**src/rtl/if_stage.sv**
```systemverilog
// if_stage: instruction fetch with PC register, IF/ID pipeline register, stall/flush/redirect and backpressure.
// Optional performance counters are enabled by defining IF_PERF_CNT_EN.
module if_stage #(
    parameter logic [31:0] RESET_PC = 32'h0000_3000,
    parameter logic [31:0] PC_STEP  = 32'd4
) (
    input  logic        clk,
    input  logic        rst_n,
    input  logic        stall_i,
    input  logic        flush_i,
    input  logic        redirect_valid_i,
    input  logic [31:0] redirect_pc_i,
    output logic [31:0] imem_addr_o,
    input  logic [31:0] imem_rdata_i,
    output logic        id_valid_o,
    input  logic        id_ready_i,
    output logic [31:0] id_pc_o,
    output logic [31:0] id_pc4_o,
    output logic [31:0] id_instr_o
`ifdef IF_PERF_CNT_EN
    ,
    output logic [31:0] perf_fetch_o,
    output logic [31:0] perf_bubble_o
`endif
);
    logic [31:0] pc_q, pc_d, pc_next_seq;
    logic        valid_q, valid_d;
    logic [31:0] id_pc_q, id_pc_d, id_pc4_q, id_pc4_d, id_instr_q, id_instr_d;
    logic        load, consume, capture;

    assign pc_next_seq = pc_q + PC_STEP;
    assign load        = ~stall_i & (~valid_q | id_ready_i);
    assign consume     = valid_q & id_ready_i;
    // only a clean load (no redirect, no flush) writes the IF/ID payload
    assign capture     = load & ~redirect_valid_i & ~flush_i;

    always_comb begin
        pc_d       = redirect_valid_i ? redirect_pc_i : (load ? pc_next_seq : pc_q);
        valid_d    = (redirect_valid_i | flush_i) ? 1'b0 :
                     load ? 1'b1 : (consume ? 1'b0 : valid_q);
        id_pc_d    = capture ? pc_q : id_pc_q;
        id_pc4_d   = capture ? pc_next_seq : id_pc4_q;
        id_instr_d = capture ? imem_rdata_i : id_instr_q;
    end

    always_ff @(posedge clk or negedge rst_n) begin
        if (!rst_n) begin
            pc_q       <= RESET_PC;
            valid_q    <= 1'b0;
            id_pc_q    <= '0;
            id_pc4_q   <= '0;
            id_instr_q <= '0;
        end else begin
            pc_q       <= pc_d;
            valid_q    <= valid_d;
            id_pc_q    <= id_pc_d;
            id_pc4_q   <= id_pc4_d;
            id_instr_q <= id_instr_d;
        end
    end

    assign imem_addr_o = pc_q;
    assign id_valid_o  = valid_q;
    assign id_pc_o     = id_pc_q;
    assign id_pc4_o    = id_pc4_q;
    assign id_instr_o  = id_instr_q;

`ifdef IF_PERF_CNT_EN
    logic [31:0] perf_fetch_q, perf_bubble_q;

    // a bubble is any edge after which decode sees no valid entry
    always_ff @(posedge clk or negedge rst_n) begin
        if (!rst_n) begin
            perf_fetch_q  <= '0;
            perf_bubble_q <= '0;
        end else begin
            perf_fetch_q  <= perf_fetch_q + {31'd0, capture};
            perf_bubble_q <= perf_bubble_q + {31'd0, ~valid_d};
        end
    end

    assign perf_fetch_o  = perf_fetch_q;
    assign perf_bubble_o = perf_bubble_q;
`endif
endmodule

```
**config.mk**
```make
export PLATFORM = asap7
export DESIGN_NAME = if_stage
export DESIGN_NICKNAME = d
export VERILOG_FILES = /design/src/rtl/if_stage.sv
export SDC_FILE = /design/constraint.sdc
export NUM_CORES = 1
export LEC_CHECK = 0
export BUFFER_PORTS_ARGS = -buffer_cell BUFx4_ASAP7_75t_R
export CORE_MARGIN = 1.2
export CORE_UTILIZATION = 54
export CORNER = TC
export DETAILED_ROUTE_END_ITERATION = 12
export GPL_TIMING_DRIVEN = 1
export PLACE_DENSITY = 0.85
export RECOVER_POWER = 25
export SKIP_CTS_REPAIR_TIMING = 1
export SYNTH_ARGS = -nofsm -noshare
export SYNTH_HDL_FRONTEND = slang
export SYNTH_SLANG_ARGS = --single-unit
```
**constraint.sdc**
```tcl
# times in ps, capacitances in fF
create_clock -name clk -period 423 [get_ports clk]
set_input_delay 84.6 -clock clk [delete_from_list [all_inputs] [get_ports clk]]
set_output_delay 84.6 -clock clk [all_outputs]
set_load 0.5 [all_outputs]
```
==> impl_metrics.json, run 1 <==
{
  "std_cell_rows": 48,
  "die_h_um": 15.6,
  "status": "finished with violations",
  "postSynthCellCount": 675,
  "post_dp_cell_area_sq_um": 120,
  "vias_per_cell": 6.69,
  "slew_viol_final": 33,
  "start_kind": "flop",
  "sw_frac_of_total_pct": 26.6,
  "grt_pass1_vias": 6546,
  "finalCritPeriodShare_pct": 96.3,
  "synthesis.area_sq_um": 94.1,
  "p_int_w": 0.000808,
  "final_cell_mix": "BUFx4 (198), INVx1 (130), DFFASRHQNx1 (127), TIEHIx1 (127), AO21x1 (76)",
  "synth-xor-area-share_pct": 3.24,
  "insertedDiodeCount": 0,
  "gp_congestion": 0.559,
  "min_delay_path_depth": 3,
  "skew_ps": 5.68,
  "grt_max_degree": 68,
  "violations": "slew limit",
  "hold_start": "redirect_pc_i[23]",
  "r2r-end": "id_pc4_o[26]",
  "r2r-start": "imem_addr_o[6]",
  "cts_buffer_depth": 2,
  "min_path_type": "in -> reg",
  "syn_area_per_cell_sq_um": 0.139,
  "die-area_sq_um": 243,
  "synth_adder_area_share_pct": 0,
  "avgRoutedWirePerCell_um": 2.05,
  "worstPathRequired_ps": 498,
  "yosysSeqAreaShare_pct": 51.2,
  "fmax_ghz": 2.46,
  "start_util_pct": 55.3,
  "synth_comb_area_leader": "simple AND/OR/NAND/NOR gates",
  "finalInstanceArea_sq_um": 126,
  "powerDensity_mw_per_mm2": 8770,
  "drtIter0Drc": 195,
  "drt-total-wl_um": 2240,
  "ff2ff_path_depth": 5,
  "final_cells": 1091,
  "syn_to_final_growth_pct": 33.5,
  "cts_tree": "built",
  "cts_buffers": 17,
  "worstMarginPinSlew_ps": 328,
  "dp_hpwl_um": 1670,
  "arrival_ps": 482,
  "synthSimpleGateAreaFrac_pct": 18.0,
  "p_clk_share_pct": 36.2,
  "root_buffer": "BUFx4",
  "synth-seq-cells": 127,
  "cap_violations": 0,
  "numPortBuffers": 198,
  "htree_num_levels": 4,
  "cts_sinks": 127,
  "grt_remaining_overflow": 0,
  "nNetsFinal": 1052,
  "core_area_sq_um": 170,
  "die_w_um": 15.6,
  "layout_commonest_cell": "BUFx4",
  "setup_viol_count_final": 0,
  "pwr-share-seq_pct": 36.4,
  "drc_errors": 0,
  "relSlewSlack_pct": -2.60,
  "synth_compound_area_share_pct": 17.4,
  "ys_warn_count": 1,
  "grt_util_all_layers_pct": 11.1,
  "io_pins": 199,
  "drive_gt1_share_pct": 39.1,
  "cp_max_fo": 19,
  "finalSetupTns_ps": 0,
  "grt_pass1_wl_um": 3470,
  "p_switching_w": 0.000294,
  "rsz0062_at_grt": "false",
  "path_clk_slew_ps": 15,
  "min_to": "imem_addr_o[23]",
  "end_kind": "flop",
  "yosysUniqueCellTypes": 30,
  "dr.pass1.iters": 4,
  "hold_violations": 0,
  "crit_type": "reg -> reg",
  "drtAntennaViolNets": 0,
  "dp_cells": 1059,
  "via_count": 7303,
  "leakagePower_nw": 92.8,
  "combPwrFrac_pct": 27.4,
  "r2r_slack_ps": 16,
  "peakVddDrop_v": 0.00284,
  "clk_latency_ps": 84,
  "period_minus_slack_ps": 407
}
cell usage after synthesis:
| cell | count | area share (%) |
|---|---|---|
| AND2x2 | 65 | 6.0 |
| AND3x1 | 13 | 1.2 |
| AO21x1 | 76 | 7.1 |
| AO21x2 | 1 | 0.11 |
| AO221x1 | 2 | 0.31 |
| AO22x1 | 10 | 1.4 |
| AO22x2 | 2 | 0.31 |
| AO32x1 | 1 | 0.12 |
| AOI211x1 | 2 | 0.37 |
| AOI21x1 | 1 | 0.12 |
| AOI221x1 | 1 | 0.22 |
| BUFx2 | 44 | 3.4 |
| BUFx3 | 2 | 0.19 |
| BUFx6f | 3 | 0.46 |
| DFFASRHQNx1 | 127 | 51 |
| INVx1 | 130 | 6.0 |
| NAND2x1 | 28 | 2.6 |
| NOR2x1 | 8 | 0.74 |
| NOR3x1 | 2 | 0.34 |
| OA211x2 | 3 | 0.37 |
| OA21x2 | 44 | 4.8 |
| OA22x2 | 1 | 0.15 |
| OAI21x1 | 17 | 2.1 |
| OR2x2 | 10 | 0.93 |
| OR3x1 | 44 | 4.1 |
| OR4x1 | 12 | 1.3 |
| OR4x2 | 1 | 0.12 |
| OR5x1 | 5 | 0.62 |
| TIEHIx1 | 1 | 0.046 |
| XNOR2x2 | 19 | 3.2 |
through the flow:
step / setup slack, ps / hold slack [ps] / util, % / total power (W)
after floorplan: 81.1 / 54.8 / - / 0.000557
after global placement: 31.7 / 56.9 / 70.7 / 0.000705
after detailed placement: 26.4 / 57.2 / 70.7 / 0.000709
after CTS: 21.4 / 26.3 / 74.0 / 0.00111
after global routing: 9.08 / 23.7 / 73.9 / 0.00113
final: 15.8 / 27.2 / 73.9 / 0.00110
power groups by stage:
stage          logic, W  registers [W]  clock network (W)
5_1_grt        0.000317       0.000404           0.000413
4_1_cts        0.000303       0.000401           0.000401
3_5_place_dp   0.000302       0.000407                  0
6_report       0.000302       0.000401           0.000399
3_3_place_gp   0.000299       0.000406                  0
2_1_floorplan  0.000156       0.000401                  0
sequential cells by signal, summed over array words and instances (netlist names):
name and count:
id_instr_o 32, id_valid_o 1, imem_addr_o 32, id_pc_o 32, id_pc4_o 30
area by class of cell:
type                       instances  area [sq um]
sequential                       127          48.1
fill                             882          44.4
multi-input combinational        368          36.4
clock inverter                     5         0.423
tap                               96          2.80
timing repair buffer             211          21.4
inverter                         130          5.69
clock buffer                      27          5.19
tie                              127          5.55
cells by family (layout without fill, tap and decap cells):
group	Yosys count	in the layout
AND/OR/NAND/NOR	188	188
other	1	127
AO/OA/AOI/OAI	161	161
XOR/XNOR	19	19
buffers and inverters	179	373
flip-flops	127	127
routing by layer:
metal	vias to the layer above	routed length, um	track usage (%)
M1	2630	-	-
M5	0	85	3.06
M4	110	373	5.81
M2	3881	788	26.4
M3	682	991	20.0
M6	0	0	0
M7	-	0	0
worst max-delay path: stages, from the launching register on:
cell and delay [ps]:
DFFASRHQNx1 79, OR5x1 85, OR3x1 98, OR3x1 64
OA211x2 44, AO21x1 23
worst max-delay path by stage:
stage                                from         endpoint  cells past startpoint
after global routing       imem_addr_o[6]     id_pc4_o[26]                      5
after detailed placement   imem_addr_o[6]     id_pc4_o[26]                      5
after floorplan           imem_addr_o[16]  imem_addr_o[23]                      7
after CTS                  imem_addr_o[6]     id_pc4_o[26]                      5
after global placement     imem_addr_o[6]     id_pc4_o[26]                      5
final                      imem_addr_o[6]     id_pc4_o[26]                      5
No activity file was read; power rests on OpenSTA's default activity.
==> inputs of run 2 (changes only) <==
Settings changed: CORE_MARGIN 1.2 to 3.
==> impl_metrics.json, run 2 (synthesis gave the netlist of run 1 again) <==
{
  "status": "finished with violations",
  "violations": "slew limit",
  "arrival_ps": 439,
  "final_util_pct": 75.4,
  "grt_max_degree": 84,
  "dp_hpwl_um": 2030,
  "powerDensity_mw_per_mm2": 8670,
  "avgRoutedWirePerCell_um": 2.38,
  "endpoint": "id_pc4_o[22]",
  "r2r-end": "id_pc4_o[22]",
  "peakVddDrop_v": 0.00346,
  "std_cell_rows": 47,
  "path_clk_slew_ps": 15,
  "setup_viol_count_final": 0,
  "p_switching_w": 0.000299,
  "ff2ff_path_depth": 5,
  "drc_errors": 0,
  "final_cell_mix": "BUFx4 (198), INVx1 (130), DFFASRHQNx1 (127), TIEHIx1 (127), AO21x1 (76)",
  "die_h_um": 19.2,
  "min_path_type": "in -> reg",
  "fmax_ghz": 2.75,
  "start_kind": "flop",
  "leakagePower_nw": 92.6,
  "die_w_um": 19.2,
  "period_minus_slack_ps": 364,
  "wl_m3_um": 1070,
  "relSlewSlack_pct": -17.6,
  "via_count": 7268,
  "grt_util_all_layers_pct": 8.33,
  "wl_m2_um": 863,
  "drt-total-wl_um": 2600,
  "cts_tree": "built",
  "cts_buffers": 17,
  "vias_per_cell": 6.66,
  "die-area_sq_um": 369,
  "insertedDiodeCount": 0,
  "syn_to_final_growth_pct": 33.4,
  "crit_type": "reg -> reg",
  "r2r_slack_ps": 59,
  "grt_pass1_wl_um": 3820,
  "drtAntennaViolNets": 0,
  "finalSetupTns_ps": 0,
  "skew_ps": 5.29,
  "start_util_pct": 56.5,
  "grt_pass1_vias": 6445,
  "htree_num_levels": 4,
  "combPwrFrac_pct": 28.3,
  "core_area_sq_um": 167,
  "slew_viol_final": 79,
  "numPortBuffers": 198,
  "hold_violations": 0,
  "io_pins": 199,
  "startpoint": "imem_addr_o[7]",
  "cp_max_fo": 19,
  "end_kind": "flop",
  "finalCritPeriodShare_pct": 86.1,
  "rsz0062_at_grt": "false",
  "grt_remaining_overflow": 0,
  "root_buffer": "BUFx4",
  "wl_m4_um": 509,
  "cts_buffer_depth": 2,
  "sw_frac_of_total_pct": 27.5,
  "worstMarginPinSlew_ps": 376,
  "drive_gt1_share_pct": 39.3,
  "clk_latency_ps": 83,
  "pwr-share-seq_pct": 36.8,
  "gp_congestion": 0.577,
  "cts_sinks": 127,
  "layout_commonest_cell": "BUFx4",
  "top_layer": "M5",
  "p_clk_share_pct": 34.9,
  "p_int_w": 0.000789,
  "cap_violations": 0,
  "drtIter0Drc": 155,
  "r2r-start": "imem_addr_o[7]",
  "worstPathRequired_ps": 498,
  "dr.pass1.iters": 4,
  "nNetsFinal": 1055
}
-- run 2: through the flow --
stage               setup slack, ps  area, sq um  hold WS (ps)  std cells  power [W]
floorplan                      81.1         99.6          54.8        801   0.000557
global placement               73.7          120          56.0       1060   0.000714
detailed placement             71.2          120          56.7       1060   0.000717
CTS                            66.5          126          25.7       1092    0.00109
global route                   48.8          126          23.1       1092    0.00112
finish                         58.9          126          27.0       1092    0.00109
-- run 2: worst max-delay path, stage by stage, from the launching register on --
cell         delay [ps]
DFFASRHQNx1          88
OR2x2                42
OR3x1                81
NOR3x1               61
OA211x2              49
AO21x2               26
-- run 2: worst min-delay path by stage --
stage / start / endpoint / slack [ps] / depth (start not counted)
global route: redirect_pc_i[23] / imem_addr_o[23] / 23 / 3
detailed placement: id_pc4_o[23] / id_pc4_o[23] / 57 / 1
CTS: redirect_pc_i[23] / imem_addr_o[23] / 26 / 3
finish: redirect_pc_i[23] / imem_addr_o[23] / 27 / 3
floorplan: id_pc4_o[25] / id_pc4_o[25] / 55 / 1
global placement: id_pc4_o[23] / id_pc4_o[23] / 56 / 1
-- run 2: cell type report --
cell class | count | area [sq um]
Clock buffer | 25 | 4.75
Tap cell | 94 | 2.74
Sequential cell | 127 | 48.1
Clock inverter | 7 | 0.554
Multi-Input combinational cell | 368 | 36.4
Inverter | 130 | 5.69
Tie cell | 127 | 5.55
Fill cell | 865 | 41.0
Timing Repair Buffer | 214 | 21.7
-- run 2: power groups by stage --
stage	registers [W]	logic (W)	clock network, W
6_report	0.000400	0.000308	0.000380
5_1_grt	0.000403	0.000326	0.000394
4_1_cts	0.000400	0.000313	0.000381
3_5_place_dp	0.000406	0.000311	0
3_3_place_gp	0.000405	0.000309	0
2_1_floorplan	0.000401	0.000156	0
-- run 2: metal layers --
metal  track usage (%)  vias up
M2                18.0     3873
M4                6.45      106
M6                   0        0
M3                14.0      653
M1                   -     2636
M7                   0        -
M5                3.10        0
==> inputs of run 3 (changes only) <==
Settings changed: CELL_PAD_IN_SITES_DETAIL_PLACEMENT set to 2, CELL_PAD_IN_SITES_GLOBAL_PLACEMENT set to 2, CORE_UTILIZATION 54 to 35, PLACE_DENSITY 0.85 to 0.86.
==> impl_metrics.json, run 3 (synthesis gave the netlist of run 1 again) <==
{
  "power_w": 0.00109,
  "core_area_sq_um": 261,
  "rsz0062_at_grt": "false",
  "cts_sinks": 127,
  "min_path_type": "in -> reg",
  "peakVddDrop_v": 0.00282,
  "leakagePower_nw": 93.0,
  "clk_latency_ps": 83,
  "skew_ps": 5.68,
  "finalSetupTns_ps": 0,
  "start_kind": "flop",
  "pwr-share-seq_pct": 36.5,
  "cts_buffer_depth": 2,
  "vias_per_cell": 6.47,
  "p_clk_share_pct": 35.1,
  "combPwrFrac_pct": 28.4,
  "end_kind": "flop",
  "grt_util_all_layers_pct": 7.11,
  "die_w_um": 22.4,
  "hold_start": "redirect_pc_i[23]",
  "period_minus_slack_ps": 372,
  "fillCellCount": 1732,
  "p_switching_w": 0.000304,
  "die_h_um": 22.4,
  "r2r-start": "imem_addr_o[6]",
  "cp_max_fo": 17,
  "layout_commonest_cell": "BUFx4",
  "root_buffer": "BUFx4",
  "grt_max_degree": 109,
  "via_count": 7233,
  "final_util_pct": 48.5,
  "whs_ps": 28.8,
  "crit_type": "reg -> reg",
  "nNetsFinal": 1057,
  "numPortBuffers": 198,
  "drtAntennaViolNets": 0,
  "grt_pass1_wl_um": 4430,
  "die-area_sq_um": 502,
  "relSlewSlack_pct": 8.56,
  "fmax_ghz": 2.69,
  "setup_viol_count_final": 0,
  "avgRoutedWirePerCell_um": 2.69,
  "status": "complete, no violations",
  "cap_violations": 0,
  "gp_congestion": 0.517,
  "drc_errors": 0,
  "grt_remaining_overflow": 0,
  "worstMarginPinSlew_ps": 293,
  "syn_to_final_growth_pct": 34.4,
  "io_pins": 199,
  "powerDensity_mw_per_mm2": 8650,
  "std_cell_rows": 59,
  "final_cell_mix": "BUFx4 (198), INVx1 (130), DFFASRHQNx1 (127), TIEHIx1 (127), AO21x1 (76)",
  "insertedDiodeCount": 0,
  "arrival_ps": 446,
  "drtIter0Drc": 99,
  "worstPathRequired_ps": 497,
  "grt_pass1_vias": 7011,
  "finalCritPeriodShare_pct": 88.0,
  "dr.pass1.iters": 4,
  "slew_viol_final": 0,
  "path_clk_slew_ps": 16,
  "htree_num_levels": 4,
  "drive_gt1_share_pct": 39.4,
  "dp_hpwl_um": 2330,
  "drt-total-wl_um": 3010,
  "sw_frac_of_total_pct": 27.8,
  "startpoint": "imem_addr_o[6]",
  "cts_buffers": 17,
  "start_util_pct": 36.1,
  "dp_cells": 1086,
  "hold_violations": 0,
  "p_int_w": 0.000790,
  "cts_tree": "built",
  "final_cells": 1118
}
## run 3: cell count changes in the layout (fill, tap and decap cells not counted), sizes merged
cell  previous run  this run
BUF            239       242
INV            137       136
## run 3: path summary, 6_finish.rpt
check / depth (start not counted) / endpoint / slack, ps
max: 5 / id_pc4_o[26] / 51
min: 3 / imem_addr_o[23] / 29
max reg2reg: 5 / id_pc4_o[26] / 51
min reg2reg: 1 / id_pc4_o[25] / 56
max in group asynchronous: 2 / id_pc_o[3] / 169
min in group asynchronous: 1 / id_instr_o[4] / 41
## run 3: final cells by class
cell class,count,area [sq um],area share [%]
Sequential cell,127,48.1,38.1
Timing Repair Buffer,216,21.9,17.3
Clock buffer,26,4.78,3.78
Clock inverter,6,0.510,0.404
Multi-Input combinational cell,368,36.4,28.8
Tap cell,118,3.44,2.72
Tie cell,127,5.55,4.39
Inverter,130,5.69,4.50
## run 3: critical path, stage by stage (launching register included)
cell	delay (ps)
DFFASRHQNx1	80
OR5x1	61
OR3x1	83
OR3x1	63
OA211x2	43
AO21x1	23
## run 3: power by group through the flow
stage	Combinational, W	Clock [W]	Sequential [W]
after floorplan	0.000156	0	0.000401
after global placement	0.000315	0	0.000404
after detailed placement	0.000318	0	0.000406
after CTS	0.000320	0.000390	0.000400
after global routing	0.000333	0.000402	0.000403
final	0.000310	0.000384	0.000399
## run 3: layer usage
layer / share of wire, % / track usage (%) / vias to the layer above / wire, um
M7: 0 / 0 / - / 0
M6: 0 / 0 / 0 / 0
M5: 5.0 / 2.45 / 0 / 151
M4: 15 / 5.18 / 106 / 439
M3: 43 / 12.9 / 383 / 1300
M2: 37 / 14.6 / 4104 / 1110
M1: - / - / 2640 / -
## run 3: per-stage QoR
stage | cell area (sq um) | setup slack [ps]
2_1_floorplan | 99.6 | 81.1
3_3_place_gp | 121 | 58.1
3_5_place_dp | 121 | 58.7
4_1_cts | 127 | 54.0
5_1_grt | 126 | 44.0
6_report | 126 | 50.7
